`src/rtl/rc4_pkg.sv`:
```
// ============================================================================
// Module      : rc4_pkg
// Description : Shared types and constants for the RC4 stream XOR block.
// Revision    : 1.0 - initial release
// ============================================================================
`default_nettype none

package rc4_pkg;

  localparam int c_BYTE_W = 8;

  typedef enum logic [1:0] {
    IDLE = 2'd0,
    REQ  = 2'd1,
    WAIT = 2'd2,
    RUN  = 2'd3
  } rc4_state_e;

endpackage

`default_nettype wire

```
`src/rtl/rc4_done_edge.sv`:
```
// ============================================================================
// Module      : rc4_done_edge
// Description : Synchronous rising-edge detector for the generator done level.
// Revision    : 1.0 - initial release
// ============================================================================
`default_nettype none

module rc4_done_edge (
  input  logic clk,
  input  logic rst_n,
  input  logic done,
  output logic rise
);

  logic r_done_q;

  always_ff @(posedge clk or negedge rst_n) begin
    if (!rst_n) begin
      r_done_q <= 1'b0;
    end else begin
      r_done_q <= done;
    end
  end

  assign rise = done & ~r_done_q;

endmodule

`default_nettype wire

```
`src/rtl/rc4_stream_xor.sv`:
```
// ============================================================================
// Module      : rc4_stream_xor
// Description : Requests RC4 keystream blocks and XORs them with a byte stream.
// Revision    : 1.0 - initial release
// ============================================================================
`default_nettype none

module rc4_stream_xor
  import rc4_pkg::*;
#(
  parameter int NUMS_OF_BYTES = 4
) (
  input  logic                                clk,
  input  logic                                rst_n,
  input  logic                                en,
  output logic                                ks_start,
  input  logic [NUMS_OF_BYTES*c_BYTE_W-1:0]   ks_data,
  input  logic                                ks_done,
  input  logic                                pt_valid,
  input  logic [c_BYTE_W-1:0]                 pt_data,
  output logic                                pt_ready,
  output logic                                ct_valid,
  output logic [c_BYTE_W-1:0]                 ct_data,
  input  logic                                ct_ready,
  output logic                                busy,
  output logic [15:0]                         blk_cnt
);

  localparam int                 c_IDX_W    = (NUMS_OF_BYTES > 1) ? $clog2(NUMS_OF_BYTES) : 1;
  localparam logic [c_IDX_W-1:0] c_LAST_IDX = c_IDX_W'(NUMS_OF_BYTES - 1);

  rc4_state_e                          r_state;
  rc4_state_e                          w_state_nxt;
  logic [NUMS_OF_BYTES*c_BYTE_W-1:0]   r_buf;
  logic [c_IDX_W-1:0]                  r_idx;
  logic                                r_ct_valid;
  logic [c_BYTE_W-1:0]                 r_ct_data;
  logic [15:0]                         r_blk_cnt;
  logic                                w_rise;
  logic                                w_pt_ready;
  logic                                w_pt_fire;
  logic                                w_last;
  logic [c_BYTE_W-1:0]                 w_ks_byte;

  rc4_done_edge u_done_edge (
    .clk   (clk),
    .rst_n (rst_n),
    .done  (ks_done),
    .rise  (w_rise)
  );

  assign w_ks_byte = r_buf[r_idx*c_BYTE_W +: c_BYTE_W];
  assign w_last    = (r_idx == c_LAST_IDX);
  assign w_pt_fire = pt_valid & w_pt_ready;

  always_ff @(posedge clk or negedge rst_n) begin
    if (!rst_n) begin
      r_state <= IDLE;
    end else begin
      r_state <= w_state_nxt;
    end
  end

  // en is only consulted in IDLE and on the final byte of a block
  always_comb begin
    w_state_nxt = r_state;
    ks_start    = 1'b0;
    w_pt_ready  = 1'b0;
    case (r_state)
      IDLE: if (en) w_state_nxt = REQ;
      REQ: begin
        ks_start    = 1'b1;
        w_state_nxt = WAIT;
      end
      WAIT: if (w_rise) w_state_nxt = RUN;
      RUN: begin
        w_pt_ready = !r_ct_valid || ct_ready;
        if (pt_valid && w_pt_ready && w_last) begin
          w_state_nxt = en ? REQ : IDLE;
        end
      end
      default: w_state_nxt = IDLE;
    endcase
  end

  always_ff @(posedge clk or negedge rst_n) begin
    if (!rst_n) begin
      r_buf      <= '0;
      r_idx      <= '0;
      r_ct_valid <= 1'b0;
      r_ct_data  <= '0;
      r_blk_cnt  <= '0;
    end else begin
      if ((r_state == WAIT) && w_rise) begin
        r_buf <= ks_data;
        r_idx <= '0;
      end
      // a fill in the same cycle as a drain keeps the output valid
      if (w_pt_fire) begin
        r_ct_data  <= pt_data ^ w_ks_byte;
        r_ct_valid <= 1'b1;
        r_idx      <= w_last ? '0 : r_idx + 1'b1;
        if (w_last) begin
          r_blk_cnt <= r_blk_cnt + 16'd1;
        end
      end else if (r_ct_valid && ct_ready) begin
        r_ct_valid <= 1'b0;
      end
    end
  end

  assign pt_ready = w_pt_ready;
  assign ct_valid = r_ct_valid;
  assign ct_data  = r_ct_data;
  assign busy     = (r_state != IDLE);
  assign blk_cnt  = r_blk_cnt;

endmodule

`default_nettype wire

```
`config.mk`:
```
export PLATFORM = ihp-sg13g2
export DESIGN_NAME = rc4_stream_xor
export DESIGN_NICKNAME = d
export VERILOG_FILES = /design/src/rtl/rc4_pkg.sv /design/src/rtl/rc4_done_edge.sv /design/src/rtl/rc4_stream_xor.sv
export SDC_FILE = /design/constraint.sdc
export NUM_CORES = 1
export LEC_CHECK = 0
export ABC_AREA = 1
export BUFFER_PORTS_ARGS = -buffer_cell sg13g2_buf_1
export CAP_MARGIN = 10
export CORE_UTILIZATION = 30
export DETAILED_ROUTE_END_ITERATION = 8
export HOLD_SLACK_MARGIN = 0.12
export MAX_ROUTING_LAYER = Metal4
export PLACE_DENSITY = 0.6
export SETUP_SLACK_MARGIN = 0.2
export SYNTH_ARGS = -nofsm -noshare
export SYNTH_HDL_FRONTEND = slang
export SYNTH_SLANG_ARGS = --single-unit
export TNS_END_PERCENT = 20
```
`constraint.sdc`:
```
create_clock -name clk -period 1.1 [get_ports clk]
set_clock_uncertainty 0.05 [all_clocks]
set_input_delay 0.22 -clock clk [delete_from_list [all_inputs] [get_ports clk]]
set_output_delay 0.22 -clock clk [all_outputs]
set_load 0.02 [all_outputs]
```
`ihp-sg13g2_excerpts/config.mk`:
```
# Some lines of ihp-sg13g2/config.mk
# The design's config.mk overrides what is set with ?=.
export DONT_USE_CELLS += \
sg13g2_lgcp_1 \
sg13g2_sighold \
sg13g2_slgcp_1 \
sg13g2_dfrbp_2
export MIN_ROUTING_LAYER    ?= Metal2
export MAX_ROUTING_LAYER    ?= Metal5
```
`ihp-sg13g2_excerpts/tech.lef`:
```
# Some lines of ihp-sg13g2/lef/sg13g2_tech.lef
LAYER Metal2
  TYPE ROUTING ;
  DIRECTION VERTICAL ;
  PITCH 0.48 ;
  WIDTH 0.20 ;
END Metal2
LAYER Metal3
  TYPE ROUTING ;
  DIRECTION HORIZONTAL ;
  PITCH 0.42 ;
  WIDTH 0.20 ;
END Metal3
LAYER Metal4
  TYPE ROUTING ;
  DIRECTION VERTICAL ;
  PITCH 0.48 ;
  WIDTH 0.20 ;
END Metal4
LAYER Metal5
  TYPE ROUTING ;
  DIRECTION HORIZONTAL ;
  PITCH 0.42 ;
  WIDTH 0.20 ;
END Metal5
# Some lines of ihp-sg13g2/lef/sg13g2_stdcell.lef
SITE CoreSite
  CLASS CORE ;
  SIZE 0.48 BY 3.78 ;
END CoreSite
```
`ihp-sg13g2_excerpts/setRC.tcl`:
```
# Some lines of ihp-sg13g2/setRC.tcl
# kohm/um and pF/um, for estimates until the routed wires are extracted.
set_layer_rc -layer Metal2 -resistance 2.53519E-03 -capacitance 1.69121E-04
set_layer_rc -layer Metal3 -resistance 1.54329E-03 -capacitance 1.82832E-04
set_layer_rc -layer Metal4 -resistance 6.31424E-04 -capacitance 1.66454E-04
set_layer_rc -layer Metal5 -resistance 6.84051E-04 -capacitance 8.57431E-05
set_wire_rc -signal -resistance 2.07259E-03 -capacitance 1.73072E-04
set_wire_rc -clock -resistance 2.48603E-03 -capacitance 1.44812E-04
```
`ihp-sg13g2_excerpts/cells.lib`:
```
/* Excerpt of the cell library that the flow read, with its values unchanged. It holds, for a
   selection of cell families, the type with the most total area after synthesis. It also covers
   part of the worst setup path after layout. Some of that path's arcs have their delay table, with
   only the index points near the path's slews and loads. Everything else is left out. */
/* ihp-sg13g2/lib/sg13g2_stdcell_typ_1p20V_25C.lib */
library (sg13g2_stdcell_typ_1p20V_25C) {
  delay_model : table_lookup;
  capacitive_load_unit (1,pf);
  leakage_power_unit : "1pW";
  time_unit : "1ns";
  voltage_unit : "1V";
  nom_temperature : 25;
  nom_voltage : 1.2;
  operating_conditions (sg13g2_stdcell_typ_1p20V_25C) {
    process : 1;
    temperature : 25;
    voltage : 1.2;
  }
  lu_table_template (TIMING_DELAY_7x7ds1) {
    variable_1 : input_net_transition;
    variable_2 : total_output_net_capacitance;
  }
  cell (sg13g2_dfrbpq_1) {
    area : 48.9888;
    cell_leakage_power : 510.516;
    pin (Q) {
      direction : "output";
      function : "IQ";
      max_capacitance : 0.3;
      timing () {
        related_pin : "CLK";
        timing_sense : non_unate;
        timing_type : rising_edge;
        cell_rise (TIMING_DELAY_7x7ds1) {
          index_1 ("0.0186, 0.0966");
          index_2 ("0.001, 0.0234");
          values ( \
            "0.156312, 0.221556", \
            "0.193883, 0.259702" \
          );
        }
      }
    }
    pin (CLK) {
      direction : "input";
      capacitance : 0.00276968;
    }
    pin (D) {
      direction : "input";
      capacitance : 0.00141962;
    }
    pin (RESET_B) {
      direction : "input";
      capacitance : 0.00508666;
    }
    ff (IQ,IQN) {
      clear : "RESET_B'";
      clocked_on : "CLK";
      next_state : "D";
    }
  }
  cell (sg13g2_mux2_1) {
    area : 18.144;
    cell_leakage_power : 246.339;
    pin (X) {
      direction : "output";
      function : "(!S*A0)+(S*A1)";
      max_capacitance : 0.3;
    }
    pin (A0) {
      direction : "input";
      capacitance : 0.00278055;
    }
    pin (A1) {
      direction : "input";
      capacitance : 0.00288461;
    }
    pin (S) {
      direction : "input";
      capacitance : 0.00505031;
    }
  }
  cell (sg13g2_nand2_2) {
    area : 10.8864;
    pin (Y) {
      direction : "output";
      function : "!(A*B)";
      max_capacitance : 0.6;
      timing () {
        related_pin : "A";
        timing_sense : negative_unate;
        timing_type : combinational;
        cell_fall (TIMING_DELAY_7x7ds1) {
          index_1 ("0.0186, 0.0966");
          index_2 ("0.001, 0.0468");
          values ( \
            "0.027759, 0.128487", \
            "0.0486642, 0.169885" \
          );
        }
      }
    }
    pin (A) {
      direction : "input";
      capacitance : 0.00559162;
    }
    pin (B) {
      direction : "input";
      capacitance : 0.00571313;
    }
  }
  cell (sg13g2_nand3_1) {
    area : 9.072;
    pin (Y) {
      direction : "output";
      function : "!(A*B*C)";
      max_capacitance : 0.3;
      timing () {
        related_pin : "B";
        timing_sense : negative_unate;
        timing_type : combinational;
        cell_fall (TIMING_DELAY_7x7ds1) {
          index_1 ("0.0186, 0.0966, 0.174");
          index_2 ("0.001, 0.0234, 0.039");
          values ( \
            "0.0533148, 0.188643, 0.281644", \
            "0.0793009, 0.223065, 0.316535", \
            "0.0964369, 0.254611, 0.349713" \
          );
        }
      }
      timing () {
        related_pin : "C";
        timing_sense : negative_unate;
        timing_type : combinational;
        cell_fall (TIMING_DELAY_7x7ds1) {
          index_1 ("0.0186, 0.0966");
          index_2 ("0.001, 0.0234");
          values ( \
            "0.0571511, 0.192513", \
            "0.0828929, 0.223763" \
          );
        }
      }
    }
    pin (A) {
      direction : "input";
      capacitance : 0.00287977;
    }
    pin (B) {
      direction : "input";
      capacitance : 0.00300949;
    }
    pin (C) {
      direction : "input";
      capacitance : 0.00297917;
    }
  }
  cell (sg13g2_nor3_2) {
    area : 16.3296;
    pin (Y) {
      direction : "output";
      function : "!(A+B+C)";
      max_capacitance : 0.6;
      timing () {
        related_pin : "B";
        timing_sense : negative_unate;
        timing_type : combinational;
        cell_rise (TIMING_DELAY_7x7ds1) {
          index_1 ("0.0186, 0.0966, 0.174");
          index_2 ("0.001, 0.0468");
          values ( \
            "0.0646975, 0.269395", \
            "0.0892436, 0.298488", \
            "0.103805, 0.324675" \
          );
        }
      }
    }
    pin (A) {
      direction : "input";
      capacitance : 0.00575969;
    }
    pin (B) {
      direction : "input";
      capacitance : 0.0057518;
    }
    pin (C) {
      direction : "input";
      capacitance : 0.00557185;
    }
  }
  cell (sg13g2_o21ai_1) {
    area : 9.072;
    cell_leakage_power : 126.64;
    pin (Y) {
      direction : "output";
      function : "!((A1+A2)*B1)";
      max_capacitance : 0.3;
    }
    pin (A1) {
      direction : "input";
      capacitance : 0.00337155;
    }
    pin (A2) {
      direction : "input";
      capacitance : 0.0033406;
    }
    pin (B1) {
      direction : "input";
      capacitance : 0.00320963;
    }
  }
  cell (sg13g2_xnor2_1) {
    area : 14.5152;
    cell_leakage_power : 194.767;
    pin (Y) {
      direction : "output";
      function : "!(A^B)";
      max_capacitance : 0.3;
    }
    pin (A) {
      direction : "input";
      capacitance : 0.00562179;
    }
    pin (B) {
      direction : "input";
      capacitance : 0.00508831;
    }
  }
}
```
======== The excerpt's cells in the synthesized netlist ========
cells by type
  library cell      number  total area (sq um)
  dfrbpq_1          62      3037.3
  mux2_1            32      580.6
  xnor2_1           16      232.2
  o21ai_1           20      181.4
  nand3_1           7       63.5
  nor3_2            3       49.0
  nand2_2           4       43.5
  other types (15)  105     874.2
  total             249     5061.9

======== Slew, load and delay along the final worst setup path ========
With extracted wires. A load is pins plus wire; the timer also models wire resistance, so a delay can differ from the table's value at that load.
start of the path
  path type ............................... register -> register
  launch clock arrival .................... 0.3290 ns
arc by arc
  library cell  timing arc  edges         wire delay to the input (ns)  input transition (ns)  load (pF)  cell delay (ns)
  dfrbpq_1      CLK to Q    rise to rise  0.0000                        0.0323                 0.0118     0.1944
  nand2_2       A to Y      rise to fall  0.0001                        0.0569                 0.0072     0.0530
  nor2_2        B to Y      fall to rise  0.0001                        0.0394                 0.0126     0.0736
  nand3_1       B to Y      rise to fall  0.0002                        0.0700                 0.0093     0.1226
  nor3_2        C to Y      fall to rise  0.0001                        0.1004                 0.0077     0.1016
  nand3_1       C to Y      rise to fall  0.0001                        0.0938                 0.0107     0.1430
  nor3_2        B to Y      fall to rise  0.0001                        0.1166                 0.0178     0.1707
  nand3_1       A to Y      rise to fall  0.0002                        0.1475                 0.0045     0.1054
  nand2_1       B to Y      fall to rise  0.0000                        0.0809                 0.0039     0.0571
at the end point
  arrival ................................. 1.3513 ns
  data required time ...................... 1.2637 ns
  setup slack ............................. -0.0875 ns

==> qor.yml <==
avgSynthCellArea_um2: 20.33
dieHeight_um: 164.9
min_path_type: "in -> reg"
grt_use_total_pct: 7.868
power.density_nw_per_um2: 1149
grt_setup_unrepaired: "true"
ir_drop_mv: 17.18
ys_ff_latch: 62
path_class: "reg -> reg"
hp-start: "ks_done"
maxCapViolCount: 0
power_mw: 9.411
ys_warn_count: 1
arrival_ns: 1.35
setup_viol: 7
cts_max_level: 4
drc: 0
initial_core_util_pct: 31.31
cts.sinks: 62
syn_area_um2: 5062
crit_fanout: 4
grt_pass1_vias: 2617
seq_area_frac_synth_pct: 60.00
syn_nets: 295
clockBufferDepth: 2
synthCells: 249
finalWorstSetupSlack_ns: -0.08752
path_clk_slew_ns: 0.03
synth_cell_types: 22
dieArea_um2: 27190
diodes: 0
wl_metal3_um: 4981
yosys.area.top_type: "dfrbpq_1"
coreArea_um2: 16170
grt_first_pass_wirelength_um: 17000
cp-end-kind: "register"
firstDrtPassIters: 4
required_ns: 1.26
leakage_nw: 579.9
utilization_pct: 50.67
postRouteAntennaNets: 0
period_minus_slack_ns: 1.188
io-pin-count: 74
die_x_um: 164.9
synth_common_cells: "dfrbpq_1, mux2_1, inv_1, o21ai_1"
min_period_over_period_pct: 108.0
cts_root_buf: "buf_4"
wl_metal2_um: 5920
port_buffers: 73
relSlewSlack_pct: 92.19
failed_checks: "max-fanout violations, negative setup slack"
cts_inserted_buffers: 17
preCtsSetupSlack_ns: -0.1310
post-dp-hpwl_um: 8083
nNetsFinal: 492
num_rows: 33
grt_max_degree: 17
drive_gt1_share_pct: 28.54
post-synth-top-count-cell: "dfrbpq_1"
wl_um: 10990
antenna_found_initial: 0
max_slew.worst_pin.slew_ns: 0.1958
place_congestion: 0.6715
drtIter0Drc: 97
status: "complete, but fails checks"
worst_r2r_path_depth: 8
worstSetupStartpointType: "register"
vias: 2363
synth_top_area_share_pct: 60.00
dr_wl_metal4_um: 85
final_area_um2: 8192
routedWlPerCell_um: 23.94
synthTopCellsByArea: "dfrbpq_1, mux2_1, xnor2_1"
overflow: 0
final-max-slew-violation-count: 0
place_inst: 372
cts_tree: "done"
nWellTaps: 0
vias_per_cell: 5.148
ys.flop_type: "dfrbpq_1"
final_cells: 459
drv_fanout: 1
fmax_mhz: 842.1
final_hold_viol_count: 0
setup-tns-final_ns: -0.3781
cp-startpoint: "blk_cnt[2]$_DFFE_PN0P_"
holdWs_ns: 0.1312
dpl-instance-area_um2: 6102
crit-reg2reg-launch: "blk_cnt[2]$_DFFE_PN0P_"
min_path_cells: 5
clk_latency_ns: 0.34
area_delta_synth_final_pct: 61.83
[state kept, by name (all words and copies together), names as in the netlist]
name	count
blk_cnt	16
r_state	2
r_buf	32
u_done_edge.r_done_q	1
ct_valid	1
r_idx	2
ct_data	8
[cells by family after synthesis]
logic type,share of synthesized area (%)
AOI/OAI and AO/OA,7.987
xor gates and xnor gates,5.448
buffers and inverters,3.154
DFF,60.00
muxes,11.47
and+or+nand+nor,11.94
[report_power, final]
| part | switching [mW] | internal (mW) |
|---|---|---|
| clock network | 0.684 | 1.23 |
| registers | 0.337 | 4.26 |
| logic | 1.17 | 1.73 |
[per-layer routing]
layer	share of wire (%)	track usage [%]	up-vias
Metal2	54	13.47	1044
Metal5	0	-	-
Metal3	45	9.625	18
Metal4	0.77	0	0
Metal1	-	-	1301
[cell type report]
| cell class | count | area [um2] |
|---|---|---|
| Fill cell | 897 | 7974 |
| Clock inverter | 2 | 10.89 |
| Inverter | 20 | 139.7 |
| Multi-Input combinational cell | 160 | 1887 |
| Timing Repair Buffer | 185 | 2587 |
| Sequential cell | 62 | 3081 |
| Clock buffer | 30 | 486.3 |
[worst max-delay path, stage by stage, from the launching register on]
cell	delay, ns
dfrbpq_1	0.19
nand2_2	0.05
nor2_2	0.07
nand3_1	0.12
nor3_2	0.10
nand3_1	0.14
nor3_2	0.17
nand3_1	0.11
nand2_1	0.06
[cells in the final DEF, fill, tap and decap left out, types with 10 or more instances in the layout]
master          n
nor2_2         10
buf_8          55
a21oi_1        15
dfrbpq_2       24
buf_1          92
o21ai_1        20
dlygate4sd3_1  42
dfrbpq_1       38
nor2_1         12
inv_1          15
mux2_1         32
xnor2_1        16
buf_2          20
[repair_timing]
action	in CTS	in global routing
resized for setup	97	26
setup endpoints to repair	84	87
hold endpoints to repair	42	0
pin swaps	10	13
setup buffers	8	5
hold buffers	42	0
gates cloned	0	0
[final timing paths]
check | end | slack (ns)
max in group asynchronous | ct_data[6]$_DFFE_PN0P_ | 0.59
min in group asynchronous | r_buf[9]$_DFFE_PN0P_ | 0.16
setup reg to reg | blk_cnt[13]$_DFFE_PN0P_ | -0.09
hold reg to reg | blk_cnt[15]$_DFFE_PN0P_ | 0.24
setup / recovery | blk_cnt[13]$_DFFE_PN0P_ | -0.09
hold / removal | r_state[0]$_DFFE_PN0P_ | 0.13
No activity file was read; power rests on OpenSTA's default activity.
